===== src/rtl/fabric_switch_cfg_ctrl.sv =====
// Runtime route-table loader for one fabric_switch: assembles a framed config stream,
// quiesces and drains the switch, then commits atomically. Optional: FABRIC_SWITCH_CFG_MIX_CHECK_EN.
module fabric_switch_cfg_ctrl #(
  parameter int NUM_INPUTS     = 4,
  parameter int NUM_OUTPUTS    = 4,
  parameter logic [NUM_OUTPUTS*NUM_INPUTS-1:0] CONNECTIVITY = '1,
  parameter int CFG_WORD_WIDTH = 8,
  parameter int DRAIN_TIMEOUT  = 256,
  localparam int NUM_CONNECTED = $countones(CONNECTIVITY),
  localparam int NUM_WORDS     = (NUM_CONNECTED + CFG_WORD_WIDTH - 1) / CFG_WORD_WIDTH
) (
  input  logic                      clk,
  input  logic                      rst_n,
  input  logic                      cfg_valid_i,
  output logic                      cfg_ready_o,
  input  logic [CFG_WORD_WIDTH-1:0] cfg_data_i,
  input  logic                      cfg_last_i,
  input  logic                      sw_busy_i,
  output logic                      hold_o,
  output logic [NUM_CONNECTED-1:0]  route_table_o,
  output logic                      cfg_commit_o,
  output logic                      error_valid_o,
  output logic [15:0]               error_code_o
);

  localparam int SHW = NUM_WORDS * CFG_WORD_WIDTH;
  localparam int WCW = $clog2(NUM_WORDS + 1);
  localparam int DCW = (DRAIN_TIMEOUT > 1) ? $clog2(DRAIN_TIMEOUT) : 1;
  localparam logic [WCW-1:0] LAST_WORD  = WCW'(NUM_WORDS - 1);
  localparam logic [DCW-1:0] DRAIN_LAST = DCW'((DRAIN_TIMEOUT > 0) ? DRAIN_TIMEOUT - 1 : 0);

  localparam logic [15:0] FABRIC_OK                                  = 16'd0;
  localparam logic [15:0] CFG_SWITCH_ROUTE_MIX_INPUTS_TO_SAME_OUTPUT = 16'd1;
  localparam logic [15:0] CFG_SWITCH_CFG_LENGTH_MISMATCH             = 16'd5;
  localparam logic [15:0] RT_SWITCH_DRAIN_TIMEOUT                    = 16'd263;

  typedef enum logic [2:0] {S_IDLE, S_LOAD, S_DRAIN, S_DONE, S_ERROR} state_e;

  state_e                   state_q, state_d;
  logic [SHW-1:0]           shadow_q, shadow_d;
  logic [WCW-1:0]           word_cnt_q, word_cnt_d;
  logic [DCW-1:0]           drain_cnt_q, drain_cnt_d;
  logic [NUM_CONNECTED-1:0] route_q, route_d;
  logic                     err_valid_q, err_valid_d;
  logic [15:0]              err_code_q, err_code_d;
  logic                     accept;
  logic                     mix_err;

  assign accept = cfg_valid_i && cfg_ready_o;

`ifdef FABRIC_SWITCH_CFG_MIX_CHECK_EN
  // Walk the connectivity matrix output-major; shadow bits map to set mask bits in order.
  always_comb begin
    int k;
    int row;
    mix_err = 1'b0;
    k = 0;
    for (int o = 0; o < NUM_OUTPUTS; o++) begin
      row = 0;
      for (int i = 0; i < NUM_INPUTS; i++) begin
        if (CONNECTIVITY[o*NUM_INPUTS+i]) begin
          if (shadow_q[k]) row++;
          k++;
        end
      end
      if (row > 1) mix_err = 1'b1;
    end
  end
`else
  assign mix_err = 1'b0;
`endif

  always_ff @(posedge clk or negedge rst_n) begin
    if (!rst_n) begin
      state_q     <= S_IDLE;
      shadow_q    <= '0;
      word_cnt_q  <= '0;
      drain_cnt_q <= '0;
      route_q     <= '0;
      err_valid_q <= 1'b0;
      err_code_q  <= FABRIC_OK;
    end else begin
      state_q     <= state_d;
      shadow_q    <= shadow_d;
      word_cnt_q  <= word_cnt_d;
      drain_cnt_q <= drain_cnt_d;
      route_q     <= route_d;
      err_valid_q <= err_valid_d;
      err_code_q  <= err_code_d;
    end
  end

  always_comb begin
    state_d     = state_q;
    shadow_d    = shadow_q;
    word_cnt_d  = word_cnt_q;
    drain_cnt_d = '0;
    route_d     = route_q;
    err_valid_d = err_valid_q;
    err_code_d  = err_code_q;
    case (state_q)
      S_IDLE, S_LOAD: begin
        if (accept) begin
          for (int w = 0; w < NUM_WORDS; w++) begin
            if (word_cnt_q == WCW'(w)) shadow_d[w*CFG_WORD_WIDTH +: CFG_WORD_WIDTH] = cfg_data_i;
          end
          if (cfg_last_i != (word_cnt_q == LAST_WORD)) begin
            state_d     = S_ERROR;
            err_valid_d = 1'b1;
            err_code_d  = CFG_SWITCH_CFG_LENGTH_MISMATCH;
          end else if (cfg_last_i) begin
            state_d    = S_DRAIN;
            word_cnt_d = '0;
          end else begin
            state_d    = S_LOAD;
            word_cnt_d = word_cnt_q + 1'b1;
          end
        end
      end
      S_DRAIN: begin
        drain_cnt_d = drain_cnt_q + 1'b1;
        // An idle switch on the timeout cycle still counts as drained.
        if (!sw_busy_i) begin
          if (mix_err) begin
            state_d     = S_ERROR;
            err_valid_d = 1'b1;
            err_code_d  = CFG_SWITCH_ROUTE_MIX_INPUTS_TO_SAME_OUTPUT;
          end else begin
            state_d = S_DONE;
            route_d = shadow_q[NUM_CONNECTED-1:0];
          end
        end else if (DRAIN_TIMEOUT != 0 && drain_cnt_q == DRAIN_LAST) begin
          state_d     = S_ERROR;
          err_valid_d = 1'b1;
          err_code_d  = RT_SWITCH_DRAIN_TIMEOUT;
        end
      end
      S_DONE:  state_d = S_IDLE;
      S_ERROR: state_d = S_ERROR;
      default: state_d = S_IDLE;
    endcase
  end

  always_comb begin
    cfg_ready_o   = (state_q == S_IDLE) || (state_q == S_LOAD);
    hold_o        = (state_q == S_DRAIN) || (state_q == S_DONE) || (state_q == S_ERROR);
    cfg_commit_o  = (state_q == S_DONE);
    route_table_o = route_q;
    error_valid_o = err_valid_q;
    error_code_o  = err_code_q;
  end

endmodule


===== config.mk =====
export PLATFORM = ihp-sg13g2
export DESIGN_NAME = fabric_switch_cfg_ctrl
export DESIGN_NICKNAME = d
export VERILOG_FILES = /design/src/rtl/fabric_switch_cfg_ctrl.sv
export SDC_FILE = /design/constraint.sdc
export NUM_CORES = 1
export LEC_CHECK = 0
export BUFFER_PORTS_ARGS = -buffer_cell sg13g2_buf_2
export CAP_MARGIN = 20
export CORE_MARGIN = 20
export CORE_UTILIZATION = 40
export CTS_CLUSTER_DIAMETER = 150
export DETAILED_ROUTE_END_ITERATION = 10
export GPL_TIMING_DRIVEN = 0
export HOLD_SLACK_MARGIN = 0.02
export PLACE_DENSITY = 0.66
export SKIP_LAST_GASP = 1
export SLEW_MARGIN = 20
export SYNTH_ARGS = -nofsm -noshare
export SYNTH_HDL_FRONTEND = slang
export SYNTH_SLANG_ARGS = --single-unit

===== constraint.sdc =====
create_clock -name clk -period 1 [get_ports clk]
set_input_delay 0.25 -clock clk [delete_from_list [all_inputs] [get_ports clk]]
set_output_delay 0.25 -clock clk [all_outputs]
set_load 0.1 [all_outputs]

* Yosys cells after proc, flatten, opt, wreduce, memory -nomap -nowiden
Cells that the tools add are included.
** Word-level totals
- RAM bits :: 0
- Output and inout port bits :: 36
- Bits in latches :: 0
- Memories :: 0
- Register bits :: 62
- ROM bits :: 0
- Input bits :: 13
- Word-level logic and storage cells :: 56
** Cells by class
- Muxes and demuxes :: 18
- Bitwise gates (word level) :: 2
- Multiply operators :: 0
- $add $sub $neg :: 2
- Order comparisons :: 0
- Reductions and logical operators :: 14
- Divide/modulo/power cells :: 0
- Eq/ne operators :: 12
- Shift operators :: 0
** Operators with widths (number)
- 16-bit 2-to-1 mux :: 4
- 16-bit one-hot mux with 2 select lines :: 1
- 3-bit 2-to-1 mux :: 4
- 3-bit one-hot mux with 3 select lines :: 1
- 3-bit AND reduction :: 3
- 8-bit by 1-bit adder with 8-bit output, second input constant :: 1
- 8-bit == test, second input constant :: 1
- 8-bit 2-to-1 mux :: 1
- 2-bit != test, second input constant :: 4
- 3-bit by 2-bit == test with 1-bit output, second input constant :: 2
- 5-bit AND reduction :: 1
- 1-bit 2-to-1 mux :: 4
- 2-bit 2-to-1 mux :: 2
- 2-bit AND reduction :: 2
- 3-bit by 1-bit == test with 1-bit output, second input constant :: 1
- 3-bit == test, second input constant :: 1
- 3-bit logical NOT :: 1
- 1-bit logical OR :: 3
- 3-bit != test, second input constant :: 1
- 2-bit by 1-bit adder with 2-bit output, second input constant :: 1
- 2-bit by 1-bit == test with 1-bit output, second input constant :: 1
- 2-bit logical NOT :: 1
- 1-bit NOT :: 2
- 1-bit one-hot mux with 2 select lines :: 1
- other kinds (4) :: 4

* Logic depth before layout (Yosys ltp)
Gate-level depths: netlist of the first run.
- Word-level depth :: 5
- Gate-level depth with buffers :: 5
- Depth with buffers taken out :: 4

* Worst setup path after synthesis of the first run
No wires, ideal clock.
- Path kind :: flip-flop to flip-flop
- From :: register state_q[1]
- To :: register shadow_q[0]
- Path buffers :: 0
- Data required time :: 878 ps
- Arrival :: 1193 ps
- Stages on the path, launching flop included :: 5
- Setup time :: 122 ps
- Period minus slack after synthesis :: 1315 ps
- Path slack :: -315 ps
- Path through :: dfrbpq_1 -> nor2_2 -> nand3_1 -> nor2_2 -> mux2_1
** On the way
- Word-level cells in the longest chain between the ends :: 4
- Elaborated cells on any way between the ends :: 6
- Those cells by class :: 1 x eq/ne; 5 x reduce/logical
** RTL lines
- from (decl) :: RTL line 39 : state_e state_q, state_d;
- from (signal assigned) :: RTL line 83 : state_q <= state_d;
- 3-bit by 1-bit == test with 1-bit output or 3-bit logical NOT (tied branches) :: RTL line 145 : cfg_ready_o = (state_q == S_IDLE) || (state_q == S_LOAD);
- 1-bit logical OR * :: RTL line 145
- named net cfg_ready_o :: RTL line 15 : output logic cfg_ready_o,
- 1-bit logical AND * :: RTL line 49 : assign accept = cfg_valid_i && cfg_ready_o;
- 3-bit AND reduction (no line) *
- to (signal assigned) :: RTL line 84 : shadow_q <= shadow_d;
- to (decl) :: RTL line 40 : logic [SHW-1:0] shadow_q, shadow_d;
Mark *: on every way through the listed nets, which the timed path passes. The rest lies on a longest branch.
A chain may end at the register's enable or synchronous reset.

* Final worst setup path of the first run
- From :: register state_q[0]
- To :: output port hold_o
** On the way
- Word-level cells in the longest chain between the ends :: 3
- Elaborated cells on any way between the ends :: 5
- Those cells by class :: 3 x eq/ne; 2 x reduce/logical
** RTL lines
- 3-bit by 2-bit == test with 1-bit output :: RTL line 146 : hold_o = (state_q == S_DRAIN) || (state_q == S_DONE) || (state_q == S_ERROR);
- 1-bit logical OR :: RTL line 146
- 1-bit logical OR * :: RTL line 146
- to (decl) :: RTL line 19 : output logic hold_o,
Mark *: on every way between the ends. The rest lies on a longest branch, timed or not.

==> results of run 1 <==
[cell usage in the layout (no fill, tap or decap), types with 3 or more instances in the layout]
master    count
and2_1        3
buf_1        42
buf_2        36
buf_4        16
buf_8         6
dfrbpq_1     40
dfrbpq_2      7
inv_1         3
mux2_1       33
nand2_1       4
nand2b_1      6
nand3_1       5
nor2_1       10
nor2b_1       5
nor3_1        3
o21ai_1       6
tielo        12
xnor2_1       3
xor2_1        5
[state kept, by name (all words and copies together) (netlist names)]
signal         cells
shadow_q          16
state_q            3
word_cnt_q         2
drain_cnt_q        8
error_code_o       2
route_table_o     16
[layout make-up]
cell class	instances	area, um2	share of cell area, %
Timing Repair Buffer	69	726	15.5
Inverter	2	10.9	0.232
Buffer	17	151	3.21
Clock inverter	1	5.44	0.116
Multi-Input combinational cell	96	1230	26.1
Sequential cell	47	2320	49.3
Clock buffer	15	174	3.71
Tie cell	12	87.1	1.85
[Yosys cell counts]
cell       n  area share (%)
dfrbpq_1  47              63
mux2_1    33              16
buf_1     15             3.0
nor2_1    10             2.0
nor2b_1    7             1.7
nand2b_1   6             1.5
o21ai_1    6             1.5
nand2_1    5            0.99
nand3_1    5             1.2
xor2_1     5             2.0
and2_1     3            0.74
buf_2      3            0.74
nor3_1     3            0.74
xnor2_1    3             1.2
a21o_1     2            0.69
a21oi_1    2            0.49
inv_1      2            0.30
nor2_2     2            0.59
a221oi_1   1            0.40
and4_2     1            0.44
nand4_1    1            0.30
or3_1      1            0.35
tielo      1            0.20
[cell families (layout without fill, tap and decap cells)]
| logic type | after synthesis | count (layout) | synth area share (%) |
|---|---|---|---|
| mux | 33 | 33 | 16.3 |
| simple gates | 44 | 44 | 10.6 |
| xor+xnor | 8 | 8 | 3.16 |
| compound gates | 11 | 11 | 3.06 |
| other cells | 1 | 12 | 0.198 |
| flops | 47 | 47 | 62.7 |
| buf+inv | 20 | 104 | 4.00 |
[metrics by stage]
| stage | worst slack (ns) | instances | hold slack, ns | setup TNS [ns] | power, mW |
|---|---|---|---|---|---|
| 2_1_floorplan | -0.302 | 175 | 0.277 | -3.80 | 5.85 |
| 3_3_place_gp | -0.171 | 211 | 0.288 | -5.17 | 6.34 |
| 3_5_place_dp | -0.489 | 221 | 0.293 | -7.06 | 6.39 |
| 4_1_cts | -0.0718 | 247 | 0.199 | -0.141 | 7.40 |
| 5_1_grt | -0.162 | 259 | 0.176 | -0.984 | 7.75 |
| 6_report | -0.0891 | 259 | 0.209 | -0.259 | 7.47 |
[power groups by stage]
stage / Combinational (mW) / Clock (mW) / Sequential (mW)
after floorplan: 1.07 / 0 / 4.78
after global placement: 2.53 / 0 / 3.81
after detailed placement: 2.58 / 0 / 3.82
after CTS: 2.78 / 0.843 / 3.78
after global routing: 3.03 / 0.913 / 3.81
final: 2.90 / 0.820 / 3.76
[routing by layer]
layer | vias to the layer above | track usage [%] | routed length, um
Metal1 | 754 | - | -
Metal3 | 13 | 9.15 | 3190
Metal5 | - | 0 | 0
Metal2 | 612 | 11.7 | 3360
Metal4 | 0 | 0 | 53
[how the worst min path moves through the flow]
stage | to | cells past startpoint | from | slack (ns)
after floorplan | word_cnt_q[1] | 1 | word_cnt_q[1] | 0.28
after detailed placement | error_code_o[2] | 1 | error_code_o[2] | 0.29
after CTS | shadow_q[8] | 2 | cfg_data_i[0] | 0.20
final | shadow_q[15] | 2 | cfg_data_i[7] | 0.21
after global placement | error_code_o[2] | 1 | error_code_o[2] | 0.29
after global routing | shadow_q[8] | 2 | cfg_data_i[0] | 0.18
[timing repair]
action	in CTS	in global routing
resized for setup	18	8
setup buffers	11	12
pin swaps	5	7
setup endpoints to repair	31	35
hold endpoints to repair	0	0
cloned	0	0
[critical path, stage by stage (launching register included)]
cell and delay, ns:
dfrbpq_2 0.19, nand2b_1 0.10, o21ai_1 0.16, buf_8 0.15
==> impl_metrics.tcl, run 1 <==
set metrics [dict create \
    status "finished with violations" \
    violations "negative setup slack" \
    cts-root-buf "buf_4" \
    grt_setup_unrepaired "yes" \
    drv_slew 0 \
    power_frac_comb_pct 38.8 \
    clkLatencyLatePin_ns 0.23 \
    yosysWarnings 1 \
    taps 0 \
    yosysSeqAreaShare_pct 62.7 \
    reg2reg_to "shadow_q[2]" \
    crit_path_start_kind "flip-flop" \
    start_util_pct 42.4 \
    post_dp_cell_area_mm2 0.00417 \
    vias 1379 \
    power_density_mw_per_mm2 1590 \
    clockBufferDepth 2 \
    fanout_violations 0 \
    via_count_of_the_first_global_routing_pass 1464 \
    p_sw_share_pct 33.9 \
    worst_hold_path_type "in2reg" \
    cts.htree.levels 3 \
    synthToLayoutAreaGrowth_pct 27.9 \
    placement_rows 24 \
    timing.max_cap.violations 0 \
    finalCriticalPeriod_ns 1.09 \
    share_of_post_route_cells_with_drive_strength_above_1_pct 27.8 \
    seq_power_share_pct 50.3 \
    post_cts_clock_slew_at_the_launch_and_capture_registers_of_the_worst_setup_and_hold_paths_ns 0.05 \
    routedWlPerCell_um 25.5 \
    min_period_over_period_pct 109 \
    antenna_violations_before_repair 0 \
    routed_wirelength_mm 6.61 \
    first_pass_grt_wire_length_mm 9.87 \
    die-area_mm2 0.0184 \
    netSwitchingPower_mw 2.54 \
    hold_buffers 0 \
    crit-reg2reg-launch "state_q[2]" \
    final_cell_area_mm2 0.00470 \
    timing.critical_path.fanout_max 2 \
    grt_max_degree 9 \
    global_route.overflow_total 0 \
    achievable-frequency_ghz 0.918 \
    placed_wire_length_estimate_mm 4.71 \
    drc 0 \
    startpoint "state_q[0]" \
    gr-usage-all-layers_pct 5.14 \
    number_of_failing_hold_endpoints_at_the_final_stage 0 \
    timing.max_slew.rel_slack_pct 90.3 \
    cp_data_required_time_ns 0.75 \
    worstPathArrival_ns 0.84 \
    crit_type "reg2out" \
    rr_worst_depth 6 \
    fin_nets 267 \
    tritoncts "done" \
    timing.final.ws_setup_ns -0.0891 \
    synthesis.area_mm2 0.00367 \
    drt_first_pass_iters 4 \
    chipWidth_um 136 \
    vdd_ir_drop_max_mv 14.9 \
    synth_area_per_cell_um2 22.4 \
    netlist_instances 164 \
    postRouteAntennaNets 0 \
    yosys.cell_types.count 23 \
    finalClockSkew_ns 0.00461 \
    intPower_mw 4.94 \
    dr.first_iter.drc_count 71 \
    power.share.clock_pct 11.0 \
    cts_buffers 9 \
    diodes 0 \
    finalSetupViolCount 11 \
    cts_num_sinks 47 \
    place.port_buffers 36 \
    finalCoreUtilization_pct 54.2 \
    leakage_nw 280 \
    fillers 458 \
    critical_path.endpoint "hold_o" \
    ios 49 \
    gp_congestion 0.523 \
    placeableCoreArea_mm2 0.00867 \
    ys_seq_elements 47 \
    worstMarginPinSlew_ns 0.244 \
    endpoint_kind "output port" \
    rrSetupSlack_ns -0.02 \
    fp.dieH_um 136 \
    drt-vias-per-instance 5.32 \
]
Power figures use the tool's default switching activity.
==> run 2: changes to the inputs <==
--- a/config.mk
+++ b/config.mk
@@ -5,6 +5,7 @@
 export SDC_FILE = /design/constraint.sdc
 export NUM_CORES = 1
 export LEC_CHECK = 0
+export ABC_AREA = 0
 export BUFFER_PORTS_ARGS = -buffer_cell sg13g2_buf_2
 export CAP_MARGIN = 20
 export CORE_MARGIN = 20
@@ -13,7 +14,8 @@
 export DETAILED_ROUTE_END_ITERATION = 10
 export GPL_TIMING_DRIVEN = 0
 export HOLD_SLACK_MARGIN = 0.02
-export PLACE_DENSITY = 0.66
+export PLACE_DENSITY = 0.78
+export REMOVE_ABC_BUFFERS = 1
 export SKIP_LAST_GASP = 1
 export SLEW_MARGIN = 20
 export SYNTH_ARGS = -nofsm -noshare
==> run 2 against run 1 <==
The run still ends with negative setup slack unresolved. Clock-buffer cell count shrank 6. Non-clock buffer count shrank 24. Critical endpoint unchanged. Hold slack gained 0.0087 ns. Power shrank 3.0%. First-iteration DRC count grew 9.9%. Clock power shrank 13%. Clock skew grew 0.0024 ns.
==> impl_metrics.tcl, run 2 (synthesis results as in run 1) <==
set metrics [dict create \
    worstPathArrival_ns 0.81 \
    ios 49 \
    startpoint "state_q[0]" \
    power_density_mw_per_mm2 1650 \
    finalCriticalPeriod_ns 1.06 \
    via_count_of_the_first_global_routing_pass 1431 \
    routed_wirelength_mm 6.29 \
    crit_type "reg2out" \
    finalSetupViolCount 11 \
    grt_setup_unrepaired "yes" \
    drv_slew 0 \
    violations "negative setup slack" \
    timing.hold.worst_path_depth 2 \
    hold_buffers 0 \
    place_ws_ns -0.385 \
    share_of_post_route_cells_with_drive_strength_above_1_pct 27.5 \
    layout.cells.most_common "dfrbpq_1" \
    achievable-frequency_ghz 0.945 \
    fin_nets 243 \
    endpoint_kind "output port" \
    routedWlPerCell_um 27.4 \
    crit_path_start_kind "flip-flop" \
    global_route.overflow_total 0 \
    cts.htree.levels 3 \
    final_hold_slack_ns 0.218 \
    gr-usage-all-layers_pct 4.97 \
    diodes 0 \
    vias 1312 \
    cts_num_sinks 47 \
    chipWidth_um 136 \
    timing.max_slew.rel_slack_pct 90.5 \
    first_pass_grt_wire_length_mm 9.47 \
    rrSetupSlack_ns -0.03 \
    start_util_pct 42.4 \
    crit-reg2reg-launch "state_q[2]" \
    vdd_ir_drop_max_mv 18.2 \
    layout.cells.most_common_list "41 x dfrbpq_1, 34 x buf_2, 33 x mux2_1, 20 x buf_1, 12 x tielo" \
    postRouteAntennaNets 0 \
    fanout_violations 0 \
    cts-root-buf "buf_4" \
    taps 0 \
    gp_congestion 0.504 \
    placeableCoreArea_mm2 0.00867 \
    timing.critical_path.fanout_max 2 \
    timing.max_cap.violations 0 \
    worst_hold_path_type "in2reg" \
    worstMarginPinSlew_ns 0.238 \
    clkLatencyLatePin_ns 0.23 \
    rr_worst_depth 6 \
    drc 0 \
    placement_rows 24 \
    reg2reg_to "shadow_q[7]" \
    place.port_buffers 36 \
    drt-vias-per-instance 5.73 \
    grt_max_degree 9 \
    min_period_over_period_pct 106 \
    post_cts_clock_slew_at_the_launch_and_capture_registers_of_the_worst_setup_and_hold_paths_ns 0.04 \
    critical_path.endpoint "hold_o" \
    metal3WireLength_mm 2.81 \
    tritoncts "done" \
    cp_data_required_time_ns 0.75 \
    number_of_failing_hold_endpoints_at_the_final_stage 0 \
    antenna_violations_before_repair 0 \
    die-area_mm2 0.0184 \
    detailroute.wirelength.metal4_um 54 \
    leakage_nw 294 \
    timing.final.ws_setup_ns -0.0583 \
    dr.first_iter.drc_count 78 \
    placed_wire_length_estimate_mm 4.66 \
    status "finished with violations" \
    clockBufferDepth 2 \
    fp.dieH_um 136 \
    drt_first_pass_iters 4 \
    routedLengthmetal2_mm 3.42 \
    synthToLayoutAreaGrowth_pct 19.7 \
    finalClockSkew_ns 0.00701 \
    cts_buffers 9 \
]
[run 2: cell type report]
cell class                      instances  area [um2]
Fill cell                             482        4270
Timing Repair Buffer                   62         624
Multi-Input combinational cell         96        1220
Inverter                                2        10.9
Clock buffer                            9         131
Clock inverter                          1        5.44
Sequential cell                        47        2310
Tie cell                               12        87.1
[run 2: timing repair]
action,CTS,global route
setup buffers,11,4
gates cloned,0,0
gates resized for setup,18,5
endpoints found under the setup margin,37,32
pin swaps,6,5
[run 2: metrics by stage]
stage                     setup TNS (ns)  util [%]  cells  area (um2)  total power [mW]
final                             -0.319      50.7    229        4400              7.25
after global routing               -1.03      50.7    229        4400              7.52
after CTS                         -0.145      50.1    225        4350              7.25
after detailed placement           -7.25      46.4    204        4020              6.35
after global placement             -8.69      45.5    193        3940              6.29
after floorplan                    -7.40         -    157        3620              5.81
[run 2: worst max-delay path, cell delays in order, from the launching register on]
cell and delay (ns):
dfrbpq_2 0.19, nand2b_1 0.10, o21ai_1 0.15, buf_8 0.15
[run 2: worst min path at each step]
stage                  start            end  slack [ns]
4_1_cts           cfg_last_i  word_cnt_q[0]        0.20
5_1_grt        cfg_data_i[5]   shadow_q[13]        0.20
6_report          cfg_last_i  word_cnt_q[0]        0.22
3_5_place_dp   word_cnt_q[1]  word_cnt_q[1]        0.30
3_3_place_gp   word_cnt_q[0]  word_cnt_q[0]        0.29
2_1_floorplan  word_cnt_q[0]  word_cnt_q[0]        0.28
[run 2: power breakdown]
part / total, mW / internal [mW] / switching [mW]
combinational: 2.77 / 0.936 / 1.84
sequential: 3.76 / 3.52 / 0.243
clock: 0.714 / 0.334 / 0.381
total: 7.25 / 4.79 / 2.46
[run 2: per-layer routing]
metal / vias to the layer above / share of wire, % / track usage (%)
Metal5: - / 0 / 0
Metal4: 0 / 0.86 / 0
Metal3: 11 / 45 / 7.88
Metal2: 597 / 54 / 12.6
Metal1: 704 / - / -
